==> src/rtl/segment_led_pkg.sv <==
// Shared constants for the segment LED bus format: glyph table, flag bit positions, decoder states.
package segment_led_pkg;

  localparam int DIGITS = 10;

  localparam logic [6:0] GLYPH [DIGITS] = '{
    7'h3f, 7'h06, 7'h5b, 7'h4f, 7'h66, 7'h6d, 7'h7d, 7'h07, 7'h7f, 7'h6f
  };

  localparam int DP_HUND_1 = 7;
  localparam int DP_HUND_2 = 7;
  localparam int RST_BIT   = 8;

  typedef enum logic [1:0] {
    S_SRC_RST = 2'd0,
    S_SETTLE  = 2'd1,
    S_STABLE  = 2'd2
  } state_t;

endpackage

==> src/rtl/segment_glyph_decode.sv <==
// Maps a 7-segment glyph back to its decimal digit; valid=0 for any glyph outside the table.
module segment_glyph_decode
  import segment_led_pkg::*;
(
  input  logic [6:0] glyph,
  output logic       valid,
  output logic [3:0] digit
);

  always_comb begin
    valid = 1'b0;
    digit = 4'd0;
    for (int i = 0; i < DIGITS; i++) begin
      if (glyph == GLYPH[i]) begin
        valid = 1'b1;
        digit = 4'(i);
      end
    end
  end

endmodule

==> src/rtl/segment_led_decoder.sv <==
// Recovers the 8-bit count from two synchronised, debounced segment LED buses and
// presents it on a valid/ready port with decode-error, overrun and source-reset flags.
module segment_led_decoder
  import segment_led_pkg::*;
#(
  parameter int SYNC_STAGES   = 2,
  parameter int STABLE_CYCLES = 4
) (
  input  logic       clk_i,
  input  logic       rst_n_i,
  input  logic [8:0] segment_led_1_i,
  input  logic [8:0] segment_led_2_i,
  output logic [7:0] count_o,
  output logic       count_valid_o,
  input  logic       count_ready_i,
  output logic       decode_err_o,
  output logic       overrun_o,
  output logic       src_rst_o
);

  localparam int CNT_W = $clog2(STABLE_CYCLES + 1);
  localparam logic [CNT_W-1:0] CNT_LAST = CNT_W'(STABLE_CYCLES - 1);

  function automatic logic [8:0] times10(input logic [3:0] d);
    return ({5'd0, d} << 3) + ({5'd0, d} << 1);
  endfunction

  logic [SYNC_STAGES-1:0][17:0] sync_q;
  logic [17:0]      p_cur, p_prev, last_pat;
  logic [8:0]       led1, led2;
  logic             last_vld, same, src_rst_req, strobe;
  logic [CNT_W-1:0] stab_cnt, run_cnt;
  state_t           state;

  // Input synchroniser
  always_ff @(posedge clk_i or negedge rst_n_i) begin
    if (!rst_n_i) sync_q <= '0;
    else          sync_q <= {sync_q[SYNC_STAGES-2:0], segment_led_1_i, segment_led_2_i};
  end

  assign p_cur       = sync_q[SYNC_STAGES-1];
  assign led1        = p_cur[17:9];
  assign led2        = p_cur[8:0];
  assign same        = (p_cur == p_prev);
  assign src_rst_req = led1[RST_BIT] | led2[RST_BIT];
  // run_cnt counts how many earlier samples matched the current one
  assign run_cnt     = same ? stab_cnt + 1'b1 : '0;
  assign strobe      = (state == S_SETTLE) && !src_rst_req && (run_cnt == CNT_LAST) &&
                       !(last_vld && (p_cur == last_pat));

  // Stability tracking and FSM
  always_ff @(posedge clk_i or negedge rst_n_i) begin
    if (!rst_n_i) begin
      state    <= S_SRC_RST;
      stab_cnt <= '0;
      p_prev   <= '0;
      last_pat <= '0;
      last_vld <= 1'b0;
    end else begin
      p_prev <= p_cur;
      if (src_rst_req) begin
        state    <= S_SRC_RST;
        stab_cnt <= '0;
        last_vld <= 1'b0;
      end else begin
        case (state)
          S_SRC_RST: begin
            state    <= S_SETTLE;
            stab_cnt <= '0;
          end
          S_SETTLE: begin
            if (run_cnt == CNT_LAST) begin
              state    <= S_STABLE;
              stab_cnt <= '0;
              last_vld <= 1'b1;
              last_pat <= p_cur;
            end else begin
              stab_cnt <= run_cnt;
            end
          end
          S_STABLE: begin
            if (!same) begin
              state    <= S_SETTLE;
              stab_cnt <= '0;
            end
          end
          default: state <= S_SRC_RST;
        endcase
      end
    end
  end

  logic       tens_ok, ones_ok, hund_ok, dec_ok;
  logic [3:0] tens, ones;
  logic [8:0] hund_val, value;

  segment_glyph_decode u_tens (.glyph(led1[6:0]), .valid(tens_ok), .digit(tens));
  segment_glyph_decode u_ones (.glyph(led2[6:0]), .valid(ones_ok), .digit(ones));

  // Hundreds flags are thermometer coded; {1,0} cannot come from a legal source
  always_comb begin
    hund_ok  = 1'b1;
    hund_val = 9'd0;
    case ({led1[DP_HUND_1], led2[DP_HUND_2]})
      2'b00:   hund_val = 9'd0;
      2'b01:   hund_val = 9'd100;
      2'b11:   hund_val = 9'd200;
      default: hund_ok  = 1'b0;
    endcase
  end

  assign value  = hund_val + times10(tens) + {5'd0, ones};
  assign dec_ok = tens_ok & ones_ok & hund_ok & ~value[8];

  // Output register and handshake
  always_ff @(posedge clk_i or negedge rst_n_i) begin
    if (!rst_n_i) begin
      count_o       <= '0;
      count_valid_o <= 1'b0;
      decode_err_o  <= 1'b0;
      overrun_o     <= 1'b0;
      src_rst_o     <= 1'b0;
    end else begin
      decode_err_o <= strobe & ~dec_ok;
      overrun_o    <= strobe & dec_ok & count_valid_o & ~count_ready_i;
      src_rst_o    <= src_rst_req;
      if (strobe && dec_ok) begin
        count_o       <= value[7:0];
        count_valid_o <= 1'b1;
      end else if (count_valid_o && count_ready_i) begin
        count_valid_o <= 1'b0;
      end
    end
  end

endmodule

==> config.mk <==
export PLATFORM = ihp-sg13g2
export DESIGN_NAME = segment_led_decoder
export DESIGN_NICKNAME = d
export VERILOG_FILES = /design/src/rtl/segment_led_pkg.sv /design/src/rtl/segment_glyph_decode.sv /design/src/rtl/segment_led_decoder.sv
export SDC_FILE = /design/constraint.sdc
export NUM_CORES = 1
export LEC_CHECK = 0
export BUFFER_PORTS_ARGS = -buffer_cell sg13g2_buf_2
export CORE_UTILIZATION = 55
export CTS_CLUSTER_DIAMETER = 40
export DETAILED_ROUTE_END_ITERATION = 8
export PLACE_DENSITY = 0.74
export SLEW_MARGIN = 30
export SYNTH_ARGS = -nofsm -noshare
export SYNTH_HDL_FRONTEND = slang
export SYNTH_SLANG_ARGS = --single-unit
export TNS_END_PERCENT = 20
==> constraint.sdc <==
create_clock -name clk_i -period 2.1 [get_ports clk_i]
set_input_delay 0.21 -clock clk_i [delete_from_list [all_inputs] [get_ports clk_i]]
set_output_delay 0.21 -clock clk_i [all_outputs]
set_load 0.01 [all_outputs]
==> ihp-sg13g2_excerpts/config.mk <==
# Excerpt of ihp-sg13g2/config.mk
# A value set with ?= is a default, which the design's own settings replace.
export DONT_USE_CELLS += \
sg13g2_lgcp_1 \
sg13g2_sighold \
sg13g2_slgcp_1 \
sg13g2_dfrbp_2
export MIN_ROUTING_LAYER    ?= Metal2
export MAX_ROUTING_LAYER    ?= Metal5
==> ihp-sg13g2_excerpts/tech.lef <==
# Excerpt of ihp-sg13g2/lef/sg13g2_tech.lef
LAYER Metal1
  TYPE ROUTING ;
  DIRECTION HORIZONTAL ;
  PITCH 0.42 ;
  WIDTH 0.16 ;
END Metal1
LAYER Metal2
  TYPE ROUTING ;
  DIRECTION VERTICAL ;
  PITCH 0.48 ;
  WIDTH 0.20 ;
END Metal2
LAYER Metal3
  TYPE ROUTING ;
  DIRECTION HORIZONTAL ;
  PITCH 0.42 ;
  WIDTH 0.20 ;
END Metal3
LAYER Metal4
  TYPE ROUTING ;
  DIRECTION VERTICAL ;
  PITCH 0.48 ;
  WIDTH 0.20 ;
END Metal4
LAYER Metal5
  TYPE ROUTING ;
  DIRECTION HORIZONTAL ;
  PITCH 0.42 ;
  WIDTH 0.20 ;
END Metal5
# Excerpt of ihp-sg13g2/lef/sg13g2_stdcell.lef
SITE CoreSite
  CLASS CORE ;
  SIZE 0.48 BY 3.78 ;
END CoreSite
==> ihp-sg13g2_excerpts/setRC.tcl <==
# Excerpt of ihp-sg13g2/setRC.tcl
# Resistance in kohm and capacitance in pF, per um of wire. Final timing uses extracted values instead.
set_layer_rc -layer Metal2 -resistance 2.53519E-03 -capacitance 1.69121E-04
set_layer_rc -layer Metal3 -resistance 1.54329E-03 -capacitance 1.82832E-04
set_layer_rc -layer Metal4 -resistance 6.31424E-04 -capacitance 1.66454E-04
set_layer_rc -layer Metal5 -resistance 6.84051E-04 -capacitance 8.57431E-05
set_wire_rc -signal -resistance 2.07259E-03 -capacitance 1.73072E-04
set_wire_rc -clock -resistance 2.48603E-03 -capacitance 1.44812E-04
==> ihp-sg13g2_excerpts/cells.lib <==
/* Parts of the Liberty data used for synthesis and timing (excerpt, values as in the source). It
   holds, for a selection of cell families, the type with the most total area after synthesis of run
   1. It also covers part of the worst setup path after synthesis of run 1. Some of that path's arcs
   have their delay table, with only the index points near the path's slews and loads. Where several
   tables fit an arc's edges, the slowest sets its delay; tables that set no delay on this path are
   left out. Further tables are examples, with their first few index points only. Other cells,
   attributes and tables are omitted. */
/* ihp-sg13g2/lib/sg13g2_stdcell_typ_1p20V_25C.lib */
library (sg13g2_stdcell_typ_1p20V_25C) {
  delay_model : table_lookup;
  capacitive_load_unit (1,pf);
  leakage_power_unit : "1pW";
  time_unit : "1ns";
  voltage_unit : "1V";
  nom_temperature : 25;
  nom_voltage : 1.2;
  operating_conditions (sg13g2_stdcell_typ_1p20V_25C) {
    process : 1;
    temperature : 25;
    voltage : 1.2;
  }
  lu_table_template (TIMING_DELAY_7x7ds1) {
    variable_1 : input_net_transition;
    variable_2 : total_output_net_capacitance;
  }
  power_lut_template (passive_POWER_7x1ds1) {
    variable_1 : input_transition_time;
  }
  cell (sg13g2_a21o_1) {
    area : 12.7008;
    pin (X) {
      direction : "output";
      function : "((A1*A2)+B1)";
      timing () {
        related_pin : "A2";
        timing_sense : positive_unate;
        timing_type : combinational;
        when : "!B1";
        cell_fall (TIMING_DELAY_7x7ds1) {
          index_1 ("0.0186, 0.0966");
          index_2 ("0.001, 0.0234, 0.039");
          values ( \
            "0.100553, 0.165033, 0.201213", \
            "0.131804, 0.196942, 0.23306" \
          );
        }
      }
    }
    pin (A1) {
      direction : "input";
      capacitance : 0.00271758;
      rise_capacitance : 0.00270998;
      fall_capacitance : 0.00272519;
    }
    pin (A2) {
      direction : "input";
      capacitance : 0.00280734;
      rise_capacitance : 0.00285139;
      fall_capacitance : 0.00276328;
    }
    pin (B1) {
      direction : "input";
      capacitance : 0.00263163;
      rise_capacitance : 0.00269596;
      fall_capacitance : 0.00256731;
    }
  }
  cell (sg13g2_and3_2) {
    area : 12.7008;
    pin (X) {
      direction : "output";
      function : "(A*B*C)";
      timing () {
        related_pin : "B";
        timing_sense : positive_unate;
        timing_type : combinational;
        cell_fall (TIMING_DELAY_7x7ds1) {
          index_1 ("0.0186, 0.0966");
          index_2 ("0.001, 0.0468");
          values ( \
            "0.078297, 0.144475", \
            "0.118345, 0.185315" \
          );
        }
      }
    }
    pin (A) {
      direction : "input";
      capacitance : 0.00255446;
      rise_capacitance : 0.00255073;
      fall_capacitance : 0.00255819;
    }
    pin (B) {
      direction : "input";
      capacitance : 0.00252396;
      rise_capacitance : 0.00257083;
      fall_capacitance : 0.00247709;
    }
    pin (C) {
      direction : "input";
      capacitance : 0.00252784;
      rise_capacitance : 0.00258596;
      fall_capacitance : 0.00246972;
    }
  }
  cell (sg13g2_dfrbpq_1) {
    area : 48.9888;
    cell_leakage_power : 510.516;
    pin (Q) {
      direction : "output";
      function : "IQ";
    }
    pin (CLK) {
      direction : "input";
      capacitance : 0.00276968;
      rise_capacitance : 0.00296935;
      fall_capacitance : 0.00253673;
      internal_power () {
        rise_power (passive_POWER_7x1ds1) {
          index_1 ("0.0186, 0.0966");
          values ( \
            "0.0110468, 0.0106605" \
          );
        }
      }
    }
    pin (D) {
      direction : "input";
      capacitance : 0.00141962;
      rise_capacitance : 0.00140953;
      fall_capacitance : 0.00142972;
    }
    pin (RESET_B) {
      direction : "input";
      capacitance : 0.00508666;
      rise_capacitance : 0.00509659;
      fall_capacitance : 0.00507838;
    }
    ff (IQ,IQN) {
      clear : "RESET_B'";
      clocked_on : "CLK";
      next_state : "D";
    }
  }
  cell (sg13g2_mux2_1) {
    area : 18.144;
    cell_leakage_power : 246.339;
    pin (X) {
      direction : "output";
      function : "(!S*A0)+(S*A1)";
    }
    pin (A0) {
      direction : "input";
      capacitance : 0.00278055;
      rise_capacitance : 0.00282301;
      fall_capacitance : 0.00273808;
    }
    pin (A1) {
      direction : "input";
      capacitance : 0.00288461;
      rise_capacitance : 0.0029269;
      fall_capacitance : 0.00284232;
    }
    pin (S) {
      direction : "input";
      capacitance : 0.00505031;
      rise_capacitance : 0.00509659;
      fall_capacitance : 0.00500403;
    }
  }
  cell (sg13g2_nand3_1) {
    area : 9.072;
    pin (Y) {
      direction : "output";
      function : "!(A*B*C)";
      timing () {
        related_pin : "B";
        timing_sense : negative_unate;
        timing_type : combinational;
        cell_fall (TIMING_DELAY_7x7ds1) {
          index_1 ("0.0186, 0.0966, 0.174");
          index_2 ("0.001, 0.0234");
          values ( \
            "0.0533148, 0.188643", \
            "0.0793009, 0.223065", \
            "0.0964369, 0.254611" \
          );
        }
      }
    }
    pin (A) {
      direction : "input";
      capacitance : 0.00287977;
      rise_capacitance : 0.00291574;
      fall_capacitance : 0.0028438;
    }
    pin (B) {
      direction : "input";
      capacitance : 0.00300949;
      rise_capacitance : 0.00311491;
      fall_capacitance : 0.00290407;
    }
    pin (C) {
      direction : "input";
      capacitance : 0.00297917;
      rise_capacitance : 0.00310025;
      fall_capacitance : 0.00285809;
    }
  }
  cell (sg13g2_nor2_1) {
    area : 7.2576;
    cell_leakage_power : 82.9235;
    pin (Y) {
      direction : "output";
      function : "!(A+B)";
    }
    pin (A) {
      direction : "input";
      capacitance : 0.00304068;
      rise_capacitance : 0.00301218;
      fall_capacitance : 0.00306918;
    }
    pin (B) {
      direction : "input";
      capacitance : 0.00291906;
      rise_capacitance : 0.00299277;
      fall_capacitance : 0.00284534;
    }
  }
  cell (sg13g2_nor3_1) {
    area : 9.072;
    pin (Y) {
      direction : "output";
      function : "!(A+B+C)";
      timing () {
        related_pin : "B";
        timing_sense : negative_unate;
        timing_type : combinational;
        cell_rise (TIMING_DELAY_7x7ds1) {
          index_1 ("0.0186, 0.0966");
          index_2 ("0.001, 0.0234");
          values ( \
            "0.0713288, 0.270165", \
            "0.0964829, 0.298894" \
          );
        }
      }
    }
    pin (A) {
      direction : "input";
      capacitance : 0.00301098;
      rise_capacitance : 0.00297013;
      fall_capacitance : 0.00305182;
    }
    pin (B) {
      direction : "input";
      capacitance : 0.00302226;
      rise_capacitance : 0.00301265;
      fall_capacitance : 0.00303188;
    }
    pin (C) {
      direction : "input";
      capacitance : 0.00289876;
      rise_capacitance : 0.00297618;
      fall_capacitance : 0.00282134;
    }
  }
  cell (sg13g2_o21ai_1) {
    area : 9.072;
    cell_leakage_power : 126.64;
    pin (Y) {
      direction : "output";
      function : "!((A1+A2)*B1)";
    }
    pin (A1) {
      direction : "input";
      capacitance : 0.00337155;
      rise_capacitance : 0.00346418;
      fall_capacitance : 0.00327892;
    }
    pin (A2) {
      direction : "input";
      capacitance : 0.0033406;
      rise_capacitance : 0.00352754;
      fall_capacitance : 0.00315366;
    }
    pin (B1) {
      direction : "input";
      capacitance : 0.00320963;
      rise_capacitance : 0.00329962;
      fall_capacitance : 0.00311964;
    }
  }
  cell (sg13g2_xor2_1) {
    area : 14.5152;
    cell_leakage_power : 184.817;
    pin (X) {
      direction : "output";
      function : "(A^B)";
    }
    pin (A) {
      direction : "input";
      capacitance : 0.00574527;
      rise_capacitance : 0.00581365;
      fall_capacitance : 0.00567688;
    }
    pin (B) {
      direction : "input";
      capacitance : 0.00513561;
      rise_capacitance : 0.00521677;
      fall_capacitance : 0.00505445;
    }
  }
}
# --- Cells and area after synthesis of run 1, for the excerpt's cell types ---
synth_cells_by_type:
  columns: ["cell_type", "n", "total_area_um2"]
  rows:
  - ["dfrbpq_1", 90, 4409.0]
  - ["mux2_1", 25, 453.6]
  - ["xor2_1", 27, 391.9]
  - ["nor2_1", 31, 225.0]
  - ["o21ai_1", 23, 208.7]
  - ["nor3_1", 17, 154.2]
  - ["nand3_1", 13, 117.9]
  - ["a21o_1", 8, 101.6]
  - ["and3_2", 1, 12.7]
  - ["other types (26)", 180, 2010.1]
  - ["all cells", 415, 8084.7]

# --- Cell delays on the worst setup path before layout of run 1 ---
# No wires, ideal clock.
synth_path_start:
  kind: "register to register"
  launch_clock_arrival_ns: 0.0000
synth_path_arcs:
  columns: ["cell_type", "pins", "edge_in_out", "input_slew_ns", "fanout", "load_cap_pF", "arc_delay_ns", "out_arrival_ns"]
  rows:
  - ["dfrbpq_1", "CLK->Q", "rise->rise", 0.0000, 2, 0.0053, 0.1598, 0.1598]
  - ["buf_4", "A->X", "rise->rise", 0.0335, 10, 0.0324, 0.1046, 0.2644]
  - ["and3_1", "C->X", "rise->rise", 0.0494, 1, 0.0027, 0.1201, 0.3844]
  - ["buf_2", "A->X", "rise->rise", 0.0314, 5, 0.0144, 0.0829, 0.4673]
  - ["nand3_1", "B->Y", "rise->fall", 0.0415, 1, 0.0030, 0.0734, 0.5407]
  - ["nor3_1", "B->Y", "fall->rise", 0.0524, 2, 0.0060, 0.1272, 0.6679]
  - ["or3_1", "B->X", "rise->rise", 0.1177, 1, 0.0039, 0.1165, 0.7844]
  - ["buf_4", "A->X", "rise->rise", 0.0342, 6, 0.0179, 0.0930, 0.8775]
  - ["nand3_1", "B->Y", "rise->fall", 0.0357, 1, 0.0028, 0.0698, 0.9473]
  - ["a21o_1", "A2->X", "fall->fall", 0.0533, 1, 0.0026, 0.1190, 1.0663]
  - ["buf_2", "A->X", "fall->fall", 0.0266, 7, 0.0192, 0.0892, 1.1555]
  - ["and3_2", "B->X", "fall->fall", 0.0422, 3, 0.0118, 0.1061, 1.2616]
  - ["nor4_2", "B->Y", "fall->rise", 0.0357, 1, 0.0039, 0.1291, 1.3907]
  - ["buf_4", "A->X", "rise->rise", 0.0988, 9, 0.0416, 0.1471, 1.5378]
  - ["nand4_1", "A->Y", "rise->fall", 0.0599, 1, 0.0022, 0.0811, 1.6189]
  - ["nor2b_1", "B_N->Y", "fall->fall", 0.0734, 1, 0.0014, 0.0834, 1.7023]
synth_capture:
  arrival_time_ns: 1.7023
  required_time_ns: 1.9820
  path_slack_ns: 0.2797

==> flow_summary.json, run 1 <==
{
  "fp-row-count": 31,
  "yosysTopAreaCellShare_pct": 54.5,
  "grt_max_degree": 17,
  "cellLeakagePower_nw": 362,
  "fin_skew_ps": 3.92,
  "placed_cells": 477,
  "slowest_delay_ps": 200,
  "syn_to_final_growth_pct": 16.9,
  "min_path_type": "input pin to async pin",
  "grt_pass1_wl_mm": 20.6,
  "status": "finished, violations left",
  "wl_per_cell_um": 24.4,
  "wl_metal3_mm": 5.72,
  "synth_area_leaders": "dfrbpq_1 55%, mux2_1 5.6%, xor2_1 4.8%",
  "critPathRequiredTime_ps": 2310,
  "gr-usage-all-layers_pct": 7.37,
  "drc": 0,
  "stdcell_area_sq_um": 9450,
  "worstSetupPathType": "flop to flop",
  "period_needed_ps": 1990,
  "path_delay_family": "simple AND/OR/NAND/NOR gates",
  "drtAntennaViolNets": 0,
  "die_h_um": 156,
  "whs_ps": 91.1,
  "setup_slack_ps": 105,
  "drive_gt1_share_pct": 19.7,
  "diodes": 0,
  "antenna_found_initial": 0,
  "nWellTaps": 0,
  "die_area_sq_um": 24400,
  "cts.sinks": 90,
  "synth-seq-cells": 90,
  "core_area_sq_um": 14200,
  "initial_core_util_pct": 57.0,
  "cts_tree": "done",
  "fin_nets": 551,
  "grt_overflow": 0,
  "via_per_inst": 6.27,
  "ir_drop_mv": 3.32,
  "cp-start-kind": "flop",
  "cts_inserted_buffers": 17,
  "drv_cap": 0,
  "dr_wl_metal4_um": 447,
  "grt_pass1_vias": 3360,
  "arrival_ps": 2210,
  "max_freq_mhz": 501,
  "relSlewSlack_pct": 87.0,
  "seq_area_sq_um": 4420,
  "final_cells": 534,
  "p_per_area_nw_per_um2": 377,
  "rsz0062_at_grt": "yes",
  "metal3_usage_pct": 11.9,
  "synth_area_sq_um": 8080,
  "die_w_um": 156,
  "synth_flop_cell": "dfrbpq_1",
  "grt_busiest_layer": "Metal2",
  "clk_latency_ps": 330,
  "drt-metal2-wl_mm": 6.85,
  "grtUsagemetal4_pct": 0,
  "ctsRootBufferMaster": "buf_4",
  "fanout_violations": 1,
  "drt_iter0_markers": 220,
  "endpoint_kind": "flop",
  "h-tree-depth": 4,
  "gr-usage-metal2_pct": 18.3,
  "period_share_pct": 95.0,
  "final_common_cell": "dfrbpq_1",
  "syn_area_per_cell_sq_um": 19.5,
  "synth_fp_nets": 436,
  "cp_slowest_cell": "o21ai_1",
  "mostFrequentLayoutCells": "83 x dfrbpq_1, 54 x buf_2, 53 x buf_1",
  "yosysWarnings": 1,
  "synth_cell_types": 35,
  "synth-seq-area-share_pct": 54.5,
  "first_pass_iters": 4,
  "io_pins": 33,
  "failed_checks": "max-fanout violations",
  "placed_cell_area_sq_um": 8460,
  "cts.clk_slew.worst_paths_ps": 30,
  "cpMostUsedCell": "nor4_2",
  "io_buffers": 32,
  "cts.path.max_buffers": 2,
  "place_ws_ps": -26.0,
  "worst_pin_slew_ps": 327,
  "routed_wl_mm": 13.0,
  "setup_violations": 0,
  "vias": 3350,
  "hold_viol": 0,
  "multi_input_area_sq_um": 3320,
  "path_max_fanout": 8,
  "cp_num_buf_inv": 3,
  "synthCells": 415,
  "synth_largest_area_cell": "dfrbpq_1",
  "maxSlewViolCount": 0,
  "path_cells": "buf_4 -> nand2b_2 -> nor4_2 -> nor3_1 -> o21ai_1 -> a21o_1 -> a22oi_1 -> buf_1 -> and3_2 -> nor4_2 -> buf_2 -> mux2_1",
  "gp_congestion": 0.512,
  "dpl.hpwl_mm": 9.59,
  "fillCellCount": 647
}
final timing paths:
path | start | cells after the start | endpoint | slack [ps]
max | p_cur[13] | 12 | count_o[3] | 110
min | rst_n_i | 1 | p_cur[6] | 90
max reg2reg | p_cur[13] | 12 | count_o[3] | 110
min reg2reg | sync_q[0] | 0 | p_cur[0] | 190
max in group asynchronous | rst_n_i | 4 | count_o[1] | 1350
min in group clk_i | sync_q[0] | 0 | p_cur[0] | 190
cells in the mapped netlist (all sizes together), types with 8 or more instances:
cell	n
a21o	8
a21oi	13
and2	8
and3	13
buf	33
dfrbpq	90
inv	10
mux2	25
nand2	13
nand3	13
nand4	16
nor2	31
nor2b	11
nor3	18
nor4	14
o21ai	23
xnor2	19
xor2	27
power breakdown:
group          internal, W  switching [W]
clock network     0.000583       0.000422
registers          0.00233      0.0000207
logic            0.0000968       0.000109
sequential cells by signal, indices dropped and copies added, names as in the netlist:
register       flops
p_prev            18
sync_q            18
last_pat          18
stab_cnt           3
src_rst_o          1
p_cur             18
state              2
overrun_o          1
decode_err_o       1
count_valid_o      1
count_o            8
last_vld           1
layout make-up:
| type | instances | share of cell area (%) |
|---|---|---|
| clock inverter | 6 | 0.345 |
| timing repair buffer | 129 | 13.1 |
| clock buffer | 17 | 4.15 |
| inverter | 10 | 0.576 |
| multi-input combinational | 282 | 35.1 |
| sequential | 90 | 46.8 |
cells by family after synthesis:
family | synth area share, %
flops | 54.5
compound gates | 6.89
buf+inv | 5.57
xor+xnor | 8.26
mux | 5.61
simple gates | 19.1
metal layers:
metal	part of all wire, %	vias up
Metal1	-	1745
Metal2	53	1512
Metal3	44	93
Metal4	3.4	0
Metal5	0	-
stage by stage:
step / utilization, % / TNS, ps / total power (W)
5_1_grt: 66.7 / -81.3 / 0.00367
3_3_place_gp: 59.7 / 0 / 0.00254
4_1_cts: 64.9 / 0 / 0.00357
3_5_place_dp: 59.7 / -29.0 / 0.00254
2_1_floorplan: - / 0 / 0.00248
6_report: 66.7 / 0 / 0.00357
what timing repair did:
| item | CTS | global route |
|---|---|---|
| hold endpoints to repair | 19 | 0 |
| pin swaps | 2 | 17 |
| gates resized for setup | 3 | 39 |
| endpoints found under the setup margin | 4 | 18 |
| setup buffers | 0 | 16 |
| hold buffers | 19 | 0 |
Power figures use the tool's default switching activity.
==> inputs of run 2 (changes only) <==
--- a/config.mk
+++ b/config.mk
@@ -5,11 +5,12 @@
 export SDC_FILE = /design/constraint.sdc
 export NUM_CORES = 1
 export LEC_CHECK = 0
+export ABC_AREA = 1
 export BUFFER_PORTS_ARGS = -buffer_cell sg13g2_buf_2
 export CORE_UTILIZATION = 55
 export CTS_CLUSTER_DIAMETER = 40
 export DETAILED_ROUTE_END_ITERATION = 8
-export PLACE_DENSITY = 0.74
+export PLACE_DENSITY = 0.75
 export SLEW_MARGIN = 30
 export SYNTH_ARGS = -nofsm -noshare
 export SYNTH_HDL_FRONTEND = slang
==> run 2 against run 1 <==
  * The flow still finishes with violations (max-fanout violations)
  * Worst hold slack improved by 13 ps
  * Fmax decreased by 1.6%
  * Non-clock buffer count down 27
  * Critical path type unchanged
  * Register-to-register slack got worse by 30 ps
  * Clock-buffer cell count stayed put
  * Highest routed layer unchanged
==> flow_summary.json, run 2 <==
{
  "fin_skew_ps": 4.67,
  "via_per_inst": 5.86,
  "antenna_found_initial": 0,
  "fillCellCount": 605,
  "dr_wl_metal4_um": 489,
  "ctsRootBufferMaster": "buf_4",
  "mostFrequentLayoutCells": "79 x nand2_1, 79 x dfrbpq_1, 45 x buf_1",
  "yosysWarnings": 1,
  "core_area_sq_um": 13100,
  "cts.path.max_buffers": 2,
  "worst_pin_slew_ps": 314,
  "gp_congestion": 0.482,
  "endpoint_kind": "flop",
  "first_pass_iters": 4,
  "cts.sinks": 90,
  "synth_largest_area_cell": "dfrbpq_1",
  "die_h_um": 151,
  "setup_violations": 0,
  "cts_tree": "done",
  "synth_cell_types": 30,
  "drv_cap": 0,
  "synth_area_leaders": "dfrbpq_1 60%, nand2_1 8.4%, xnor2_1 4.1%",
  "grt_pass1_vias": 3223,
  "max_freq_mhz": 493,
  "fanout_violations": 1,
  "cellLeakagePower_nw": 327,
  "yosysTopAreaCellShare_pct": 59.6,
  "syn_to_final_growth_pct": 19.4,
  "switchingPower_w": 0.000536,
  "synthTopCellsByCount": "90 x dfrbpq_1, 86 x nand2_1, 36 x inv_1",
  "routed_wl_mm": 12.2,
  "arrival_ps": 2250,
  "die_area_sq_um": 22800,
  "die_w_um": 151,
  "period_needed_ps": 2030,
  "ir_drop_mv": 5.81,
  "reg2reg_depth": 19,
  "gr-usage-all-layers_pct": 7.69,
  "grt_pass1_wl_mm": 19.8,
  "r2r_slack_ps": 70,
  "critPathRequiredTime_ps": 2320,
  "grt_max_degree": 17,
  "dpl.hpwl_mm": 9.29,
  "wl_per_cell_um": 22.4,
  "failed_checks": "max-fanout violations",
  "relSlewSlack_pct": 87.5,
  "wl_metal3_mm": 4.85,
  "post-route-util_pct": 67.4,
  "synth_fp_nets": 446,
  "pwr-share-comb_pct": 4.7,
  "h-tree-depth": 4,
  "drc": 0,
  "synth_flop_cell": "dfrbpq_1",
  "grt_overflow": 0,
  "drt_iter0_markers": 226,
  "cts_inserted_buffers": 17,
  "swShare_pct": 15.2,
  "path_max_fanout": 6,
  "setup_slack_ps": 73.4,
  "maxSlewViolCount": 0,
  "whs_ps": 104,
  "synth_area_sq_um": 7400,
  "p_clk_share_pct": 28.3,
  "cp-start-kind": "flop",
  "startpoint": "p_cur[9]",
  "hold_viol": 0,
  "worstSetupPathType": "flop to flop",
  "place_ws_ps": -57.0,
  "fin_nets": 562,
  "fp-row-count": 30,
  "drive_gt1_share_pct": 20.9,
  "r2r-end": "count_o[0]",
  "clk_latency_ps": 340,
  "status": "finished, violations left",
  "initial_core_util_pct": 56.4,
  "synth-seq-cells": 90,
  "synth-seq-area-share_pct": 59.6,
  "p_per_area_nw_per_um2": 400,
  "syn_area_per_cell_sq_um": 17.4,
  "p_int_w": 0.00299,
  "vias": 3194,
  "seqPwrFrac_pct": 66.9,
  "crit_path_end": "count_o[0]",
  "r2r_start": "p_cur[9]",
  "drt-metal2-wl_mm": 6.89,
  "cts.clk_slew.worst_paths_ps": 30,
  "min_path_type": "input pin to async pin",
  "drtAntennaViolNets": 0,
  "diodes": 0,
  "period_share_pct": 96.5,
  "io_buffers": 32,
  "nWellTaps": 0,
  "synthCells": 425,
  "yosysMostFrequentCell": "dfrbpq_1",
  "io_pins": 33
}
==> run 2: changes by cell type after synthesis, moves of 7 or more <==
cell / before / now
buf_2: 11 / 0
mux2_1: 25 / 0
buf_4: 12 / 1
and3_1: 12 / 0
nand2_2: 0 / 15
nand2_1: 13 / 86
inv_1: 10 / 36
nand3_1: 13 / 20
a21o_1: 8 / 0
xor2_1: 27 / 4
==> run 2: layer usage <==
layer / track usage (%) / share of wire [%]
Metal2: 20.0 / 56
Metal3: 11.5 / 40
Metal4: 0.244 / 4.0
Metal5: 0 / 0
==> run 2: worst max-delay path: stages, from the launching register on <==
cell      delay (ps)
dfrbpq_2         230
nand2_2          100
nor2_2           110
nand2_2           60
nand3_1          100
inv_2             70
nand2_2           50
nand3_1          120
and2_1           120
xnor2_1          120
xnor2_1          150
nand2_2           50
nand3_1          140
nand2_2           70
nand2_2           60
nand2_2           40
nand3_1          120
buf_4            130
nand2_1           40
nand2_1           50
==> run 2: worst min path at each step <==
stage,startpoint,to,slack [ps]
3_3_place_gp,sync_q[16],p_cur[16],180
4_1_cts,rst_n_i,p_prev[8],100
6_report,rst_n_i,p_prev[8],100
3_5_place_dp,sync_q[3],p_cur[3],180
5_1_grt,rst_n_i,p_prev[8],90
2_1_floorplan,sync_q[0],p_cur[0],180
==> run 2: kinds of logic (layout without fill, tap and decap cells) <==
family	after synthesis	in the layout	synth area share, %
flip-flops	90	90	59.6
AO/OA/AOI/OAI	48	48	6.57
buffers and inverters	48	168	4.19
XOR/XNOR	25	25	4.90
AND/OR/NAND/NOR	214	214	24.8
==> run 2: area by class of cell <==
type	instances	area, sq um	share of cell area, %
inverters	43	252	2.85
multi-input cells	287	2750	31.1
flip-flops and latches	90	4430	50.1
repair buffers	102	987	11.2
clock buffers	17	392	4.43
clock inverters	6	32.7	0.370
==> run 2: repair_timing <==
item                                   4_1_cts  5_1_grt
hold buffers                                19        0
pin swaps                                    0       11
endpoints found under the hold margin       19        0
setup endpoints to repair                   10       25
setup buffers                                0       15
resized for setup                            4       28
==> run 2: stage by stage <==
step / total power (W) / instance area (sq um) / std cells / setup TNS [ps]
after global placement: 0.00251 / 7890 / 488 / 0
after detailed placement: 0.00252 / 7890 / 488 / -268
final: 0.00353 / 8840 / 545 / 0
after floorplan: 0.00245 / 7400 / 425 / 0
after CTS: 0.00354 / 8640 / 530 / 0
after global routing: 0.00364 / 8840 / 545 / -263
==> run 2: power groups by stage <==
stage / combinational [W] / clock (W) / sequential (W)
after floorplan: 0.0000731 / 0 / 0.00237
after global placement: 0.000132 / 0 / 0.00238
after detailed placement: 0.000136 / 0 / 0.00238
after CTS: 0.000158 / 0.00102 / 0.00236
after global routing: 0.000184 / 0.00109 / 0.00237
final: 0.000167 / 0.00100 / 0.00236
==> inputs of run 3 (changes only) <==
==> constraint.sdc (replaced) <==
create_clock -name clk_i -period 2.1 [get_ports clk_i]
set_input_delay 0.315 -clock clk_i [delete_from_list [all_inputs] [get_ports clk_i]]
set_output_delay 0.315 -clock clk_i [all_outputs]
set_load 0.01 [all_outputs]
==> run 3 against run 2 <==
  * Wire length fell by 1.9%
  * Critical endpoint is now count_o[5]
  * Die area unchanged
  * The run still ends with max-fanout violations unresolved
  * Final cell count down 3.3%
  * Global-route usage shrank 0.16 points
  * Highest routed layer unchanged
  * Cell area down 2.8%
  * Critical path depth is the same
  * Via count grew 0.31%
  * Clock skew fell by 1.4 ps
  * Non-clock buffer count fell by 18
  * Fmax fell by 0.20%
==> flow_summary.json, run 3 (synthesized netlist as in run 2, its figures left out) <==
{
  "place_ws_ps": -34.6,
  "r2r_slack_ps": 70,
  "p_int_w": 0.00298,
  "routed_wl_mm": 12.0,
  "ctsRootBufferMaster": "buf_4",
  "final_common_cell": "dfrbpq_1",
  "p_per_area_nw_per_um2": 409,
  "drv_cap": 0,
  "die_area_sq_um": 22800,
  "period_needed_ps": 2030,
  "via_per_inst": 6.08,
  "die_w_um": 151,
  "clk_latency_ps": 330,
  "arrival_ps": 2250,
  "maxSlewViolCount": 0,
  "drive_gt1_share_pct": 23.9,
  "nWellTaps": 0,
  "die_h_um": 151,
  "io_buffers": 32,
  "switchingPower_w": 0.000537,
  "power_w": 0.00351,
  "whs_ps": 66.2,
  "antenna_found_initial": 0,
  "grt_pass1_vias": 3200,
  "cp.depth": 19,
  "fin_skew_ps": 3.23,
  "multi_input_area_sq_um": 2790,
  "fillCellCount": 622,
  "worstSetupPathType": "flop to flop",
  "fin_nets": 544,
  "seq_area_sq_um": 4430,
  "drt_iter0_markers": 247,
  "endpoint_kind": "flop",
  "h-tree-depth": 4,
  "dpl.hpwl_mm": 9.19,
  "cts.clk_slew.worst_paths_ps": 40,
  "core_area_sq_um": 13100,
  "first_pass_iters": 4,
  "diodes": 0,
  "initial_core_util_pct": 56.4,
  "cts_tree": "done",
  "cp-start-kind": "flop",
  "pwr-share-comb_pct": 4.1,
  "max_freq_mhz": 492,
  "fp-row-count": 30,
  "cellLeakagePower_nw": 337,
  "path_delay_family": "simple AND/OR/NAND/NOR gates",
  "vias": 3204,
  "hold_start": "segment_led_1_i[5]",
  "rsz0062_at_grt": "yes",
  "setup_violations": 0,
  "cts.path.max_buffers": 2,
  "cpMostUsedCell": "nand2_2",
  "drt-metal2-wl_mm": 6.54,
  "critPathRequiredTime_ps": 2320,
  "syn_to_final_growth_pct": 16.1,
  "post-route-util_pct": 65.5,
  "cts_inserted_buffers": 17,
  "placed_cell_area_sq_um": 7900,
  "p_clk_share_pct": 28.6,
  "r2r-end": "count_o[5]",
  "grt_overflow": 0,
  "gr-usage-all-layers_pct": 7.53,
  "ir_drop_mv": 8.70,
  "stdcell_area_sq_um": 8590,
  "cp_num_buf_inv": 2,
  "gp_congestion": 0.483,
  "worst_pin_slew_ps": 322,
  "path_cells": "nand2_2 -> nor2_2 -> nand2_2 -> nand3_1 -> inv_2 -> nand2_2 -> nand3_1 -> and2_2 -> xnor2_1 -> xnor2_1 -> nand2_2 -> nand3_1 -> nand2_2 -> nand2_2 -> nand2_2 -> nand3_1 -> buf_2 -> nand2_2 -> nand2_2",
  "failed_checks": "max-fanout violations",
  "dr_wl_metal4_um": 502,
  "swShare_pct": 15.3,
  "min_path_cells": 1,
  "wl_per_cell_um": 22.8,
  "drtAntennaViolNets": 0,
  "grt_max_degree": 17,
  "setup_slack_ps": 69.3,
  "cts.sinks": 90,
  "fanout_violations": 1,
  "path_max_fanout": 5,
  "io_pins": 33,
  "cp_slowest_cell": "dfrbpq_2",
  "reg2reg_depth": 19,
  "grt_pass1_wl_mm": 19.3,
  "hold_viol": 0,
  "relSlewSlack_pct": 87.2,
  "seqPwrFrac_pct": 67.3,
  "drc": 0,
  "min_to": "sync_q[14]",
  "period_share_pct": 96.7,
  "wl_metal3_mm": 4.96,
  "min_path_type": "input pin to flop",
  "status": "finished, violations left",
  "slowest_delay_ps": 220,
  "r2r_start": "p_cur[11]",
  "hold_buffers": 0,
  "mostFrequentLayoutCells": "78 x dfrbpq_1, 72 x nand2_1, 46 x buf_1"
}
==> run 3: cell type report <==
cell class	instances	area share, %
clock inverter	6	0.380
clock buffer	17	4.56
inverter	43	3.02
timing repair buffer	84	7.96
sequential	90	51.6
multi-input combinational	287	32.5
==> run 3: layer usage <==
layer | share of wire, % | up-vias | global-route usage (%)
Metal5 | 0 | - | 0
Metal4 | 4.2 | 0 | 0.305
Metal3 | 41 | 94 | 11.2
Metal2 | 54 | 1440 | 19.6
Metal1 | - | 1670 | -
==> run 3: repair_timing <==
item | CTS | global route
setup buffers | 0 | 16
resized for setup | 3 | 42
pin swaps | 1 | 13
endpoints found under the setup margin | 10 | 25
==> run 3: stage by stage <==
stage / std cells / setup TNS (ps)
CTS: 511 / 0
finish: 527 / 0
global route: 527 / -504
floorplan: 425 / 0
detailed placement: 488 / -93.5
global placement: 488 / 0
==> run 3: worst max-delay path by stage <==
stage | start | endpoint | slack [ps]
final | p_cur[11] | count_o[5] | 70
after global routing | p_cur[11] | count_o[3] | -60
after CTS | p_cur[6] | count_o[0] | 7
after detailed placement | p_cur[12] | count_o[0] | -30
after global placement | p_cur[12] | count_o[0] | 70
after floorplan | p_cur[15] | count_o[7] | 260
==> run 3: worst register-to-register path: stages, from the launching register on <==
cell and delay (ps):
dfrbpq_2 220, nand2_2 120, nor2_2 130, nand2_2 70
nand3_1 100, inv_2 60, nand2_2 50, nand3_1 140
and2_2 140, xnor2_1 110, xnor2_1 140, nand2_2 60
nand3_1 100, nand2_2 60, nand2_2 60, nand2_2 40
nand3_1 120, buf_2 140, nand2_2 40, nand2_2 40
==> run 3: power groups by stage <==
stage	combinational [W]	clock, W	sequential [W]
3_3_place_gp	0.000133	0	0.00238
6_report	0.000146	0.00100	0.00236
5_1_grt	0.000162	0.00109	0.00237
4_1_cts	0.000137	0.00102	0.00236
2_1_floorplan	0.0000731	0	0.00237
3_5_place_dp	0.000135	0	0.00238
